===== src/rtl/fetch_prefetch.sv =====
// Instruction fetch stage: keeps the fetch PC, issues single outstanding ROM reads and
// buffers returned words with their addresses in a small prefetch FIFO for decode.
module fetch_prefetch #(
  parameter int unsigned        DATA_W   = 32,
  parameter int unsigned        ADDR_W   = 32,
  parameter int unsigned        DEPTH    = 4,
  parameter int unsigned        PC_STEP  = 1,
  parameter logic [ADDR_W-1:0]  RESET_PC = '0
) (
  input  logic                         clk,
  input  logic                         rst,
  output logic                         reqOut,
  output logic [ADDR_W-1:0]            addrOut,
  input  logic                         ackIn,
  input  logic [DATA_W-1:0]            dataIn,
  output logic                         validOut,
  output logic [DATA_W-1:0]            dataOut,
  output logic [ADDR_W-1:0]            pcOut,
  input  logic                         readyIn,
  input  logic                         redirectIn,
  input  logic [ADDR_W-1:0]            redirectPcIn,
  output logic [$clog2(DEPTH+1)-1:0]   levelOut
);

  localparam int unsigned LVL_W = $clog2(DEPTH + 1);
  localparam int unsigned PTR_W = $clog2(DEPTH);
  localparam logic [LVL_W-1:0] FULL_LVL = LVL_W'(DEPTH);

  typedef enum logic [1:0] {StIdle, StWait, StDrop} fetchStateT;

  fetchStateT stateQ, stateD;
  logic [ADDR_W-1:0] pcQ, pcD;
  logic [ADDR_W-1:0] addrQ, addrD;
  logic              reqQ, reqD;
  logic [PTR_W-1:0]  wrPtrQ, wrPtrD;
  logic [PTR_W-1:0]  rdPtrQ, rdPtrD;
  logic [LVL_W-1:0]  levelQ, levelD;

  logic [DATA_W-1:0] dataMem [DEPTH];
  logic [ADDR_W-1:0] pcMem   [DEPTH];

  logic              headValid;
  logic              doPush;
  logic              doPop;
  logic              flush;
  logic [ADDR_W-1:0] pcInc;
  logic [LVL_W-1:0]  levelAfterAck;

  assign headValid = (levelQ != '0);
  assign pcInc     = pcQ + ADDR_W'(PC_STEP);

  // A redirect discards whatever the FIFO would have done this edge.
  assign flush = redirectIn;
  assign doPop = headValid && readyIn && !flush;

  // Occupancy if the word returning now is pushed; levelQ < DEPTH is guaranteed in StWait.
  assign levelAfterAck = doPop ? levelQ : (levelQ + LVL_W'(1));

  always_comb begin
    stateD = stateQ;
    pcD    = pcQ;
    addrD  = addrQ;
    doPush = 1'b0;
    if (redirectIn) begin
      pcD = redirectPcIn;
      unique case (stateQ)
        StIdle:  stateD = StIdle;
        StWait:  stateD = ackIn ? StIdle : StDrop;
        StDrop:  stateD = ackIn ? StIdle : StDrop;
        default: stateD = StIdle;
      endcase
    end else begin
      unique case (stateQ)
        StIdle: begin
          if (levelQ < FULL_LVL) begin
            stateD = StWait;
            addrD  = pcQ;
          end
        end
        StWait: begin
          if (ackIn) begin
            doPush = 1'b1;
            pcD    = pcInc;
            if (levelAfterAck < FULL_LVL) begin
              stateD = StWait;
              addrD  = pcInc;
            end else begin
              stateD = StIdle;
            end
          end
        end
        StDrop: begin
          if (ackIn) begin
            stateD = StIdle;
          end
        end
        default: stateD = StIdle;
      endcase
    end
    reqD = (stateD != StIdle);
  end

  always_comb begin
    wrPtrD = wrPtrQ;
    rdPtrD = rdPtrQ;
    levelD = levelQ;
    if (flush) begin
      wrPtrD = '0;
      rdPtrD = '0;
      levelD = '0;
    end else begin
      if (doPush) begin
        wrPtrD = wrPtrQ + PTR_W'(1);
      end
      if (doPop) begin
        rdPtrD = rdPtrQ + PTR_W'(1);
      end
      if (doPush && !doPop) begin
        levelD = levelQ + LVL_W'(1);
      end else if (!doPush && doPop) begin
        levelD = levelQ - LVL_W'(1);
      end
    end
  end

  always_ff @(posedge clk) begin
    if (rst) begin
      stateQ <= StIdle;
      pcQ    <= RESET_PC;
      addrQ  <= '0;
      reqQ   <= 1'b0;
      wrPtrQ <= '0;
      rdPtrQ <= '0;
      levelQ <= '0;
    end else begin
      stateQ <= stateD;
      pcQ    <= pcD;
      addrQ  <= addrD;
      reqQ   <= reqD;
      wrPtrQ <= wrPtrD;
      rdPtrQ <= rdPtrD;
      levelQ <= levelD;
    end
  end

  always_ff @(posedge clk) begin
    if (!rst && doPush) begin
      dataMem[wrPtrQ] <= dataIn;
      pcMem[wrPtrQ]   <= pcQ;
    end
  end

  assign reqOut   = reqQ;
  assign addrOut  = addrQ;
  assign validOut = headValid;
  assign dataOut  = headValid ? dataMem[rdPtrQ] : '0;
  assign pcOut    = headValid ? pcMem[rdPtrQ] : '0;
  assign levelOut = levelQ;

endmodule

===== config.mk =====
export PLATFORM = asap7
export DESIGN_NAME = fetch_prefetch
export DESIGN_NICKNAME = d
export VERILOG_FILES = /design/src/rtl/fetch_prefetch.sv
export SDC_FILE = /design/constraint.sdc
export NUM_CORES = 1
export LEC_CHECK = 0
export ABC_AREA = 1
export ABC_CLOCK_PERIOD_IN_PS = 320
export BUFFER_PORTS_ARGS = -buffer_cell BUFx3_ASAP7_75t_R
export CORE_ASPECT_RATIO = 1.5
export CORE_MARGIN = 1
export CORE_UTILIZATION = 60
export CORNER = TC
export DETAILED_ROUTE_END_ITERATION = 12
export PLACE_DENSITY_LB_ADDON = 0.1
export SYNTH_ARGS = -nofsm -noshare
export SYNTH_HDL_FRONTEND = slang
export SYNTH_SLANG_ARGS = --single-unit

===== constraint.sdc =====
# times in ps, capacitances in fF
create_clock -name clk -period 320 [get_ports clk]
set_input_delay 16 -clock clk [delete_from_list [all_inputs] [get_ports clk]]
set_output_delay 16 -clock clk [all_outputs]
set_load 5 [all_outputs]

==> results of run 1 <==
==> kinds of logic (layout without fill, tap and decap cells) <==
family | count (synthesis) | after routing | synth area share, %
flops | 332 | 332 | 41.0
compound gates | 740 | 740 | 30.1
xor+xnor | 19 | 19 | 1.29
simple gates | 539 | 539 | 21.0
buf+inv | 238 | 617 | 6.63
==> area by class of cell <==
class	instances	area (um^2)
Inverter	103	4.80
Timing Repair inverter	3	0.292
Fill cell	2011	104
Tap cell	178	5.19
Multi-Input combinational cell	1298	124
Clock buffer	32	7.48
Timing Repair Buffer	479	45.1
Sequential cell	332	96.9
==> what timing repair did <==
item | CTS | global route
hold buffers | 217 | 7
pin swaps | 19 | 7
setup buffers | 9 | 5
gates resized for setup | 59 | 23
hold endpoints to repair | 176 | 13
setup endpoints to repair | 65 | 159
cloned | 8 | 8
==> worst max-delay path by stage <==
stage	endpoint	cells after the start	start	slack, ps
after floorplan	addrOut[27]	9	pcQ[0]	20
after global placement	addrOut[24]	9	levelOut[1]	16
after detailed placement	addrOut[24]	9	levelOut[1]	10
after CTS	pcOut[16]	7	register	-29
after global routing	pcOut[10]	7	register	-37
final	dataOut[0]	5	register	-30
==> flip-flops by register name, indices dropped and copies added, names as in the netlist, named ones only <==
name      flops
reqOut        1
dataMem     128
addrOut      32
rdPtrQ        2
wrPtrQ        2
stateQ        2
levelOut      3
pcMem       128
pcQ          32
==> layer usage <==
layer | share of wire [%] | global-route usage (%) | up-vias
M7 | 0 | 0 | -
M1 | - | - | 6944
M5 | 1.8 | 1.95 | 0
M4 | 8.3 | 2.08 | 85
M2 | 37 | 29.0 | 9465
M3 | 53 | 28.5 | 892
M6 | 0 | 0 | 0
==> power by group through the flow <==
| stage | Sequential [mW] | Combinational, mW | Clock, mW |
|---|---|---|---|
| finish | 1.46 | 0.552 | 0.897 |
| global route | 1.47 | 0.575 | 0.932 |
| CTS | 1.47 | 0.546 | 0.900 |
| detailed placement | 1.50 | 0.494 | 0 |
| global placement | 1.50 | 0.490 | 0 |
| floorplan | 1.50 | 0.412 | 0 |
==> cell usage after synthesis, types with 3 or more instances <==
| cell type | number | area, um^2 |
|---|---|---|
| OAI21x1 | 48 | 5.60 |
| AO32x1 | 4 | 0.467 |
| INVx1 | 100 | 4.37 |
| NAND2x1 | 78 | 6.82 |
| XOR2x2 | 19 | 3.05 |
| OA21x2 | 18 | 1.84 |
| BUFx4f | 3 | 0.350 |
| AND3x1 | 13 | 1.14 |
| NOR2x1 | 382 | 33.4 |
| NAND2x2 | 3 | 0.437 |
| OR3x1 | 7 | 0.612 |
| BUFx3 | 22 | 1.92 |
| AO22x1 | 24 | 3.15 |
| AO21x1 | 534 | 46.7 |
| NAND3x1 | 28 | 4.49 |
| BUFx6f | 11 | 1.60 |
| DFFHQNx1 | 332 | 96.8 |
| AOI21x1 | 100 | 11.7 |
| AOI22x1 | 8 | 1.17 |
| BUFx2 | 99 | 7.22 |
| AND2x2 | 24 | 2.10 |
==> worst max-delay path, cell delays in order (launching register included) <==
cell and delay [ps]:
DFFHQNx2 82, BUFx16f 35, AO21x1 33, AO21x1 24, AOI21x1 19, BUFx3 29
==> cells in the final DEF, fill, tap and decap left out, drive strengths merged <==
master	instances
NOR3	2
AO32	4
AO22	24
DFFHQN	332
XOR2	19
INV	106
BUF	511
OA21	18
AND3	13
AOI21	100
NOR2	384
OA211	2
NAND2	81
AO21	534
OAI21	48
AND2	24
AOI22	8
OR3	7
NAND3	28
OAI22	2
==> stage by stage <==
step	power [mW]	setup TNS, ps	std cells	utilization [%]
after CTS	2.91	-1384	2405	72.4
after detailed placement	2.00	0	2139	65.3
after global routing	2.97	-2044	2425	73.1
final	2.91	-1329	2425	73.1
after floorplan	1.91	0	1868	-
after global placement	1.99	0	2139	65.3
==> impl_metrics.env, run 1 <==
export IMPL_portBuffers=169
export IMPL_hp_class="in -> reg"
export IMPL_holdPathStages=5
export IMPL_ios=170
export IMPL_yosysSeqAreaShare_pct=41.0
export IMPL_die_w_um=18.2
export IMPL_synth_cell_type_count=27
export IMPL_route_detailed_drc=0
export IMPL_drive_gt1_share_pct=26.4
export IMPL_rsz0062_at_grt="true"
export IMPL_grt_pass1_vias=16400
export IMPL_fmax_mhz=2860
export IMPL_dpl_worst_slack_ps=10.4
export IMPL_clk_path_buf_depth=3
export IMPL_switching_power_uw=740
export IMPL_cts_max_level=1
export IMPL_routed_wl_m4_um=439
export IMPL_cp_arrival_ps=334
export IMPL_drv_slew=0
export IMPL_start_util_pct=60.9
export IMPL_hp_start="redirectPcIn[24]"
export IMPL_power_density_nw_per_um2=10300
export IMPL_netlist_area_um2=236
export IMPL_crit_path_max_fanout=32
export IMPL_fp_row_count=89
export IMPL_startpoint_type="register"
export IMPL_power_frac_clock_pct=30.8
export IMPL_syn2layout_area_growth_pct=20.0
export IMPL_period_needed_ps=350
export IMPL_final_setup_worst_slack_ps=-29.6
export IMPL_clock_latency_ps=89
export IMPL_cp_end_kind="output port"
export IMPL_drt_initial_drc_count=295
export IMPL_drt_wl_total_um=5300
export IMPL_core_area_um2=388
export IMPL_regToRegEndpoint="addrOut[5]"
export IMPL_numClockSinks=332
export IMPL_worst_slew_pin_slew_ps=122
export IMPL_hold_path_end="pcQ[24]"
export IMPL_power_frac_comb_pct=19.0
export IMPL_ys_seq_elements=332
export IMPL_grt_pass1_wl_um=8140
export IMPL_via_per_inst=7.17
export IMPL_track_usage_pct=12.8
export IMPL_first_pass_iters=3
export IMPL_yosys_warnings=1
export IMPL_syn_nets=1937
export IMPL_clk_pin_slew_ps=18
export IMPL_slew_headroom_pct=61.7
export IMPL_critPathRequiredTime_ps=304
export IMPL_placed_area_um2=253
export IMPL_r2r_worst_path_cells=10
export IMPL_grt_max_degree=93
export IMPL_finalSetupViolCount=64
export IMPL_power_frac_seq_pct=50.3
export IMPL_vias=17400
export IMPL_antennaDiodeCount=0
export IMPL_hold_viol=0
export IMPL_swShare_pct=25.4
export IMPL_timing_max_cap_violations=0
export IMPL_hpwl_um=3260
export IMPL_hold_ws_ps=2.50
export IMPL_fin_area_um2=284
export IMPL_violations="negative setup slack"
export IMPL_synthArstFlopShare_pct=0
export IMPL_die_h_um=26.3
export IMPL_numCtsBuffers=18
export IMPL_cts_root_buf="BUFx8"
export IMPL_path_class="reg -> out"
export IMPL_post_route_period_util_pct=109
export IMPL_synthCells=1868
export IMPL_skew_ps=9.38
export IMPL_total_leakage_power_nw=276
export IMPL_wl_m2_um=1940
export IMPL_syn_avg_cell_area_um2=0.126
export IMPL_wl_per_cell_um=2.19
export IMPL_ys_flop_type="DFFHQNx1"
export IMPL_p_int_mw=2.17
export IMPL_ff2ff_setup_slack_ps=2
export IMPL_cts_tree="done"
export IMPL_grt_remaining_overflow=0
export IMPL_r2r_start="levelOut[1]"
export IMPL_ir_worst_vdd_mv=9.06
export IMPL_ant_nets=0
export IMPL_gp_congestion=0.541
export IMPL_die_area_um2=479
export IMPL_dr_wl_m3_um=2820
export IMPL_status="finished, violations left"
export IMPL_nets=2304
Note: power is estimated with default switching activity, not from simulation.
==> run 2, diff against run 1 <==
Settings changed: ABC_AREA 1 to not set, SKIP_CTS_REPAIR_TIMING set to 1.
==> run 2 against run 1 <==
Against the previous run: the run still ends with negative setup slack unresolved; sequential cell count unchanged; design area decreased by 0.29%; clock power decreased by 5.4%; via count decreased by 0.41%; cell count decreased by 0.62%; maximum frequency decreased by 0.76%; die area decreased by 0.72%; wire length decreased by 2.5%; combinational power decreased by 4.0%.
==> impl_metrics.env, run 2 <==
export IMPL_crit_path_max_fanout=40
export IMPL_yosysSeqAreaShare_pct=41.3
export IMPL_antennaDiodeCount=0
export IMPL_n_fill_cell=2014
export IMPL_startpoint_type="register"
export IMPL_drv_slew=0
export IMPL_ys_flop_type="DFFHQNx1"
export IMPL_ys_seq_elements=332
export IMPL_hold_ws_ps=3.64
export IMPL_cts_max_level=1
export IMPL_synthArstFlopShare_pct=0
export IMPL_p_int_mw=2.14
export IMPL_grt_max_degree=92
export IMPL_via_per_inst=7.18
export IMPL_power_frac_comb_pct=18.6
export IMPL_numCtsBuffers=17
export IMPL_synthCells=1866
export IMPL_layout_top_registers="dataMem (128), pcMem (128)"
export IMPL_synth_cell_type_count=34
export IMPL_wl_per_cell_um=2.15
export IMPL_grt_pass1_vias=14800
export IMPL_portBuffers=169
export IMPL_multi_input_area_um2=117
export IMPL_power_frac_seq_pct=51.5
export IMPL_die_area_um2=475
export IMPL_top_usage_layer="M2"
export IMPL_syn_nets=1935
export IMPL_hp_class="in -> reg"
export IMPL_cp_end_kind="output port"
export IMPL_vias=17300
export IMPL_violations="negative setup slack"
export IMPL_dp_cells=2151
export IMPL_syn2layout_area_growth_pct=20.6
export IMPL_netlist_area_um2=234
export IMPL_grtUsagem2_pct=27.0
export IMPL_slew_headroom_pct=69.4
export IMPL_cts_root_buf="BUFx8"
export IMPL_numClockSinks=332
export IMPL_grt_pass1_wl_um=7480
export IMPL_drt_wl_total_um=5170
export IMPL_synth_most_common_cell="DFFHQNx1"
export IMPL_synthTopCellsByArea="DFFHQNx1 41%, NAND2x1 9.8%, OA21x2 8.1%"
export IMPL_clk_pin_slew_ps=18
export IMPL_placed_area_um2=253
export IMPL_yosys_area_top_type="DFFHQNx1"
export IMPL_worst_slew_pin_slew_ps=97.9
export IMPL_finalSetupViolCount=66
export IMPL_power_density_nw_per_um2=10100
export IMPL_fmax_mhz=2840
export IMPL_ios=170
export IMPL_rsz0062_at_grt="true"
export IMPL_cts_tree="done"
export IMPL_nets=2291
export IMPL_hpwl_um=3340
export IMPL_skew_ps=8.68
export IMPL_post_route_period_util_pct=110
export IMPL_drive_gt1_share_pct=46.6
export IMPL_ir_worst_vdd_mv=9.22
export IMPL_fin_area_um2=283
export IMPL_timing_max_cap_violations=0
export IMPL_die_h_um=26.2
export IMPL_critPathRequiredTime_ps=304
export IMPL_start_util_pct=60.6
export IMPL_grt_remaining_overflow=0
export IMPL_synth_common_cells="332 x DFFHQNx1, 262 x NAND2x1, 194 x INVx1"
export IMPL_m4_usage_pct=2.27
export IMPL_final_common_cell="DFFHQNx1"
export IMPL_final_util_pct=73.1
export IMPL_use_m3_pct=26.5
export IMPL_yosys_warnings=1
export IMPL_drt_initial_drc_count=340
export IMPL_power_frac_clock_pct=29.8
export IMPL_path_class="reg -> out"
export IMPL_ant_nets=0
export IMPL_hold_viol=0
export IMPL_track_usage_pct=12.0
export IMPL_final_cell_mix="329 x DFFHQNx1, 258 x NAND2x1, 212 x BUFx3"
export IMPL_clock_latency_ps=86
export IMPL_core_area_um2=387
export IMPL_finalPower_mw=2.85
export IMPL_status="finished, violations left"
export IMPL_die_w_um=18.1
export IMPL_final_setup_worst_slack_ps=-32.3
export IMPL_yosysTopAreaCellShare_pct=41.3
export IMPL_cp_arrival_ps=336
export IMPL_switching_power_uw=709
export IMPL_total_leakage_power_nw=312
export IMPL_route_detailed_drc=0
export IMPL_clk_path_buf_depth=3
export IMPL_stdcell_count=2410
export IMPL_gp_congestion=0.552
export IMPL_first_pass_iters=4
export IMPL_swShare_pct=24.9
export IMPL_syn_avg_cell_area_um2=0.126
export IMPL_fp_row_count=89
export IMPL_period_needed_ps=352
export IMPL_seq_area_um2=96.9
==> run 2: changes by cell type in the layout (fill, tap and decap cells not counted), moves of 39 or more <==
| cell | before | now |
|---|---|---|
| OA211x2 | 2 | 154 |
| AND2x2 | 24 | 109 |
| NAND2x1 | 78 | 258 |
| INVx1 | 97 | 190 |
| OA21x2 | 18 | 187 |
| AOI21x1 | 100 | 40 |
| OR3x1 | 7 | 46 |
| AO21x1 | 534 | 152 |
| NOR2x1 | 381 | 80 |
==> run 2: cell families (layout without fill, tap and decap cells) <==
kind of cell	after synthesis	count (layout)	share of synthesized area, %
simple gates	563	563	21.4
buf+inv	356	722	8.86
xor+xnor	27	27	1.85
flops	332	332	41.3
compound gates	588	588	26.6
==> run 2: worst paths after layout <==
kind,from,to,slack [ps],depth (start not counted)
worst min-delay path,redirectPcIn[22],pcQ[22],4,6
worst min register to register,addrOut[19],addrOut[19],53,1
worst max-delay path,register,dataOut[28],-32,6
worst max register to register,pcQ[3],addrOut[29],-2,7
==> run 2: layout make-up <==
class	count	area share [%]
sequential	332	34.3
inverter	194	3.04
clock inverter	5	0.139
timing repair buffer	498	17.0
clock buffer	24	2.27
multi-input combinational	1178	41.4
timing repair inverter	1	0.0206
tap	178	1.84
==> run 2: metrics by stage <==
step | setup TNS (ps) | worst slack, ps
after floorplan | -76.3 | -13.9
after global placement | 0 | 5.83
after detailed placement | 0 | 2.80
after CTS | -3117 | -54.8
after global routing | -2035 | -43.2
final | -1392 | -32.3
==> run 2: power groups by stage <==
stage / Combinational (mW) / Sequential, mW / Clock, mW
global placement: 0.468 / 1.51 / 0
floorplan: 0.388 / 1.50 / 0
global route: 0.552 / 1.47 / 0.882
CTS: 0.474 / 1.47 / 0.853
finish: 0.530 / 1.47 / 0.849
detailed placement: 0.472 / 1.51 / 0
==> run 2: metal layers <==
metal  routed length, um  part of all wire [%]
M5                   110                   2.1
M2                  1870                    36
M7                     0                     0
M4                   474                   9.2
M3                  2710                    52
M6                     0                     0
==> run 2: worst max-delay path: stages, from the launching register on <==
cell and delay (ps):
DFFHQNx3 73, BUFx12f 27, BUFx6f 20, BUFx12f 23
OA211x2 43, OA21x2 25, BUFx3 23
==> run 3, diff against run 2 <==
Settings changed: CORE_UTILIZATION 60 to 50.
==> run 3 against run 2 <==
Against the previous run: the run still ends with negative setup slack unresolved; via count is 0.22% lower; register-to-register slack worse by 8 ps; clock skew is 2.5 ps higher; setup slack better by 5.3 ps; non-clock buffer count is 26 higher; sequential power hardly changed; first-iteration DRC count is 11% lower; design area is 1.7% higher; hold slack worse by 3.6 ps; cell count is 1.8% higher; sequential share of layout area is 0.58 points lower; combinational power is 3% higher.
==> impl_metrics.env, run 3 (same netlist as run 2, synthesis figures left out) <==
export IMPL_fp_row_count=97
export IMPL_hold_viol=0
export IMPL_final_setup_worst_slack_ps=-26.9
export IMPL_finalSetupViolCount=71
export IMPL_crit_chain="BUFx6f -> BUFx16f -> NAND2x1 -> OA211x2 -> OA21x2 -> BUFx3"
export IMPL_grt_pass1_vias=14700
export IMPL_holdPathStages=5
export IMPL_core_area_um2=461
export IMPL_power_frac_clock_pct=31.3
export IMPL_clk_pin_slew_ps=23
export IMPL_total_leakage_power_nw=320
export IMPL_clock_latency_ps=91
export IMPL_track_usage_pct=10.6
export IMPL_final_util_pct=62.4
export IMPL_power_density_nw_per_um2=10200
export IMPL_startpoint_type="register"
export IMPL_ff2ff_setup_slack_ps=-9
export IMPL_die_w_um=19.7
export IMPL_p_int_mw=2.20
export IMPL_r2r_start="stateQ[1]"
export IMPL_fin_tns_setup_ps=-1367
export IMPL_hpwl_um=3410
export IMPL_rsz0062_at_grt="true"
export IMPL_slowest_stage="DFFHQNx3"
export IMPL_die_h_um=28.5
export IMPL_vias=17300
export IMPL_route_detailed_drc=0
export IMPL_hold_path_end="dataMem[1][8]"
export IMPL_post_route_period_util_pct=108
export IMPL_syn2layout_area_growth_pct=22.7
export IMPL_drv_slew=0
export IMPL_cts_tree="done"
export IMPL_placed_area_um2=253
export IMPL_power_frac_seq_pct=50.0
export IMPL_final_cell_mix="330 x DFFHQNx1, 253 x NAND2x1, 234 x BUFx2"
export IMPL_cts_max_level=1
export IMPL_cp_end_kind="output port"
export IMPL_die_area_um2=561
export IMPL_skew_ps=11.2
export IMPL_slew_headroom_pct=63.6
export IMPL_antennaDiodeCount=0
export IMPL_grt_pass1_wl_um=7750
export IMPL_hp_start="dataIn[8]"
export IMPL_period_needed_ps=347
export IMPL_hp_class="in -> reg"
export IMPL_drive_gt1_share_pct=47.6
export IMPL_numClockSinks=332
export IMPL_timing_max_cap_violations=0
export IMPL_status="finished, violations left"
export IMPL_ir_worst_vdd_mv=4.74
export IMPL_fmax_mhz=2880
export IMPL_regToRegEndpoint="dataMem[0][23]"
export IMPL_critPathRequiredTime_ps=304
export IMPL_swShare_pct=24.9
export IMPL_clk_path_buf_depth=3
export IMPL_drt_initial_drc_count=301
export IMPL_ant_nets=0
export IMPL_drt_wl_total_um=5400
export IMPL_nets=2317
export IMPL_slowest_delay_ps=75
export IMPL_portBuffers=169
export IMPL_n_fill_cell=2395
export IMPL_worst_slew_pin_slew_ps=117
export IMPL_ios=170
export IMPL_r2r_worst_path_cells=8
export IMPL_violations="negative setup slack"
export IMPL_cts_root_buf="BUFx8"
export IMPL_power_frac_comb_pct=18.6
export IMPL_final_common_cell="DFFHQNx1"
export IMPL_cp_arrival_ps=331
export IMPL_gp_congestion=0.530
export IMPL_grt_max_degree=81
export IMPL_switching_power_uw=729
export IMPL_first_pass_iters=4
export IMPL_start_util_pct=50.8
export IMPL_fin_area_um2=288
export IMPL_wl_per_cell_um=2.20
export IMPL_path_class="reg -> out"
export IMPL_numCtsBuffers=18
export IMPL_via_per_inst=7.04
export IMPL_grt_remaining_overflow=0
export IMPL_layout_top_registers="dataMem (128), pcMem (128)"
export IMPL_crit_path_max_fanout=40
run 3: cell count changes in the layout (fill, tap and decap cells not counted), sizes merged:
cell / previous run / this run
INV: 200 / 197
BUF: 522 / 552
CKINVDC: 0 / 1
run 3: how the worst max path moves through the flow:
stage | start | to
after floorplan | pcQ[3] | addrOut[29]
after global placement | pcQ[15] | addrOut[25]
after detailed placement | pcQ[15] | addrOut[25]
after CTS | levelOut[2] | pcOut[22]
after global routing | register | dataOut[16]
final | register | dataOut[7]
run 3: worst max-delay path: cells and delay by family (launching register included):
kind            cells  cell delay, ps
flops               1              75
simple gates        1              20
compound gates      2              50
buf+inv             3              79
run 3: stage by stage:
stage	cells	power, mW	worst slack [ps]	hold WS [ps]
after floorplan	1866	1.89	-13.9	23.3
after global placement	2161	1.98	2.57	41.1
after detailed placement	2161	1.98	0.297	40.9
after CTS	2193	2.87	-47.5	-57.4
after global routing	2454	3.00	-35.3	-2.50
final	2454	2.93	-26.9	0.0147
run 3: cell type report:
| class | instances | area (um^2) | area share [%] |
|---|---|---|---|
| clock buffer | 28 | 7.26 | 2.52 |
| inverter | 194 | 8.56 | 2.98 |
| multi-input combinational | 1178 | 117 | 40.8 |
| timing repair buffer | 524 | 51.2 | 17.8 |
| sequential | 332 | 96.9 | 33.7 |
| clock inverter | 4 | 0.685 | 0.238 |
| tap | 194 | 5.66 | 1.97 |
run 3: power groups by stage:
stage,clock network (mW),registers [mW],logic [mW]
5_1_grt,0.961,1.47,0.569
4_1_cts,0.930,1.47,0.473
6_report,0.917,1.47,0.546
2_1_floorplan,0,1.50,0.388
3_5_place_dp,0,1.51,0.471
3_3_place_gp,0,1.51,0.468
run 3: routing by layer:
layer / GRT usage [%] / share of wire, % / wire length (um)
M4: 2.02 / 7.2 / 387
M5: 1.61 / 1.7 / 93
M2: 24.3 / 39 / 2090
M6: 0 / 0.074 / 4
M3: 23.0 / 52 / 2830
M7: 0 / 0 / 0
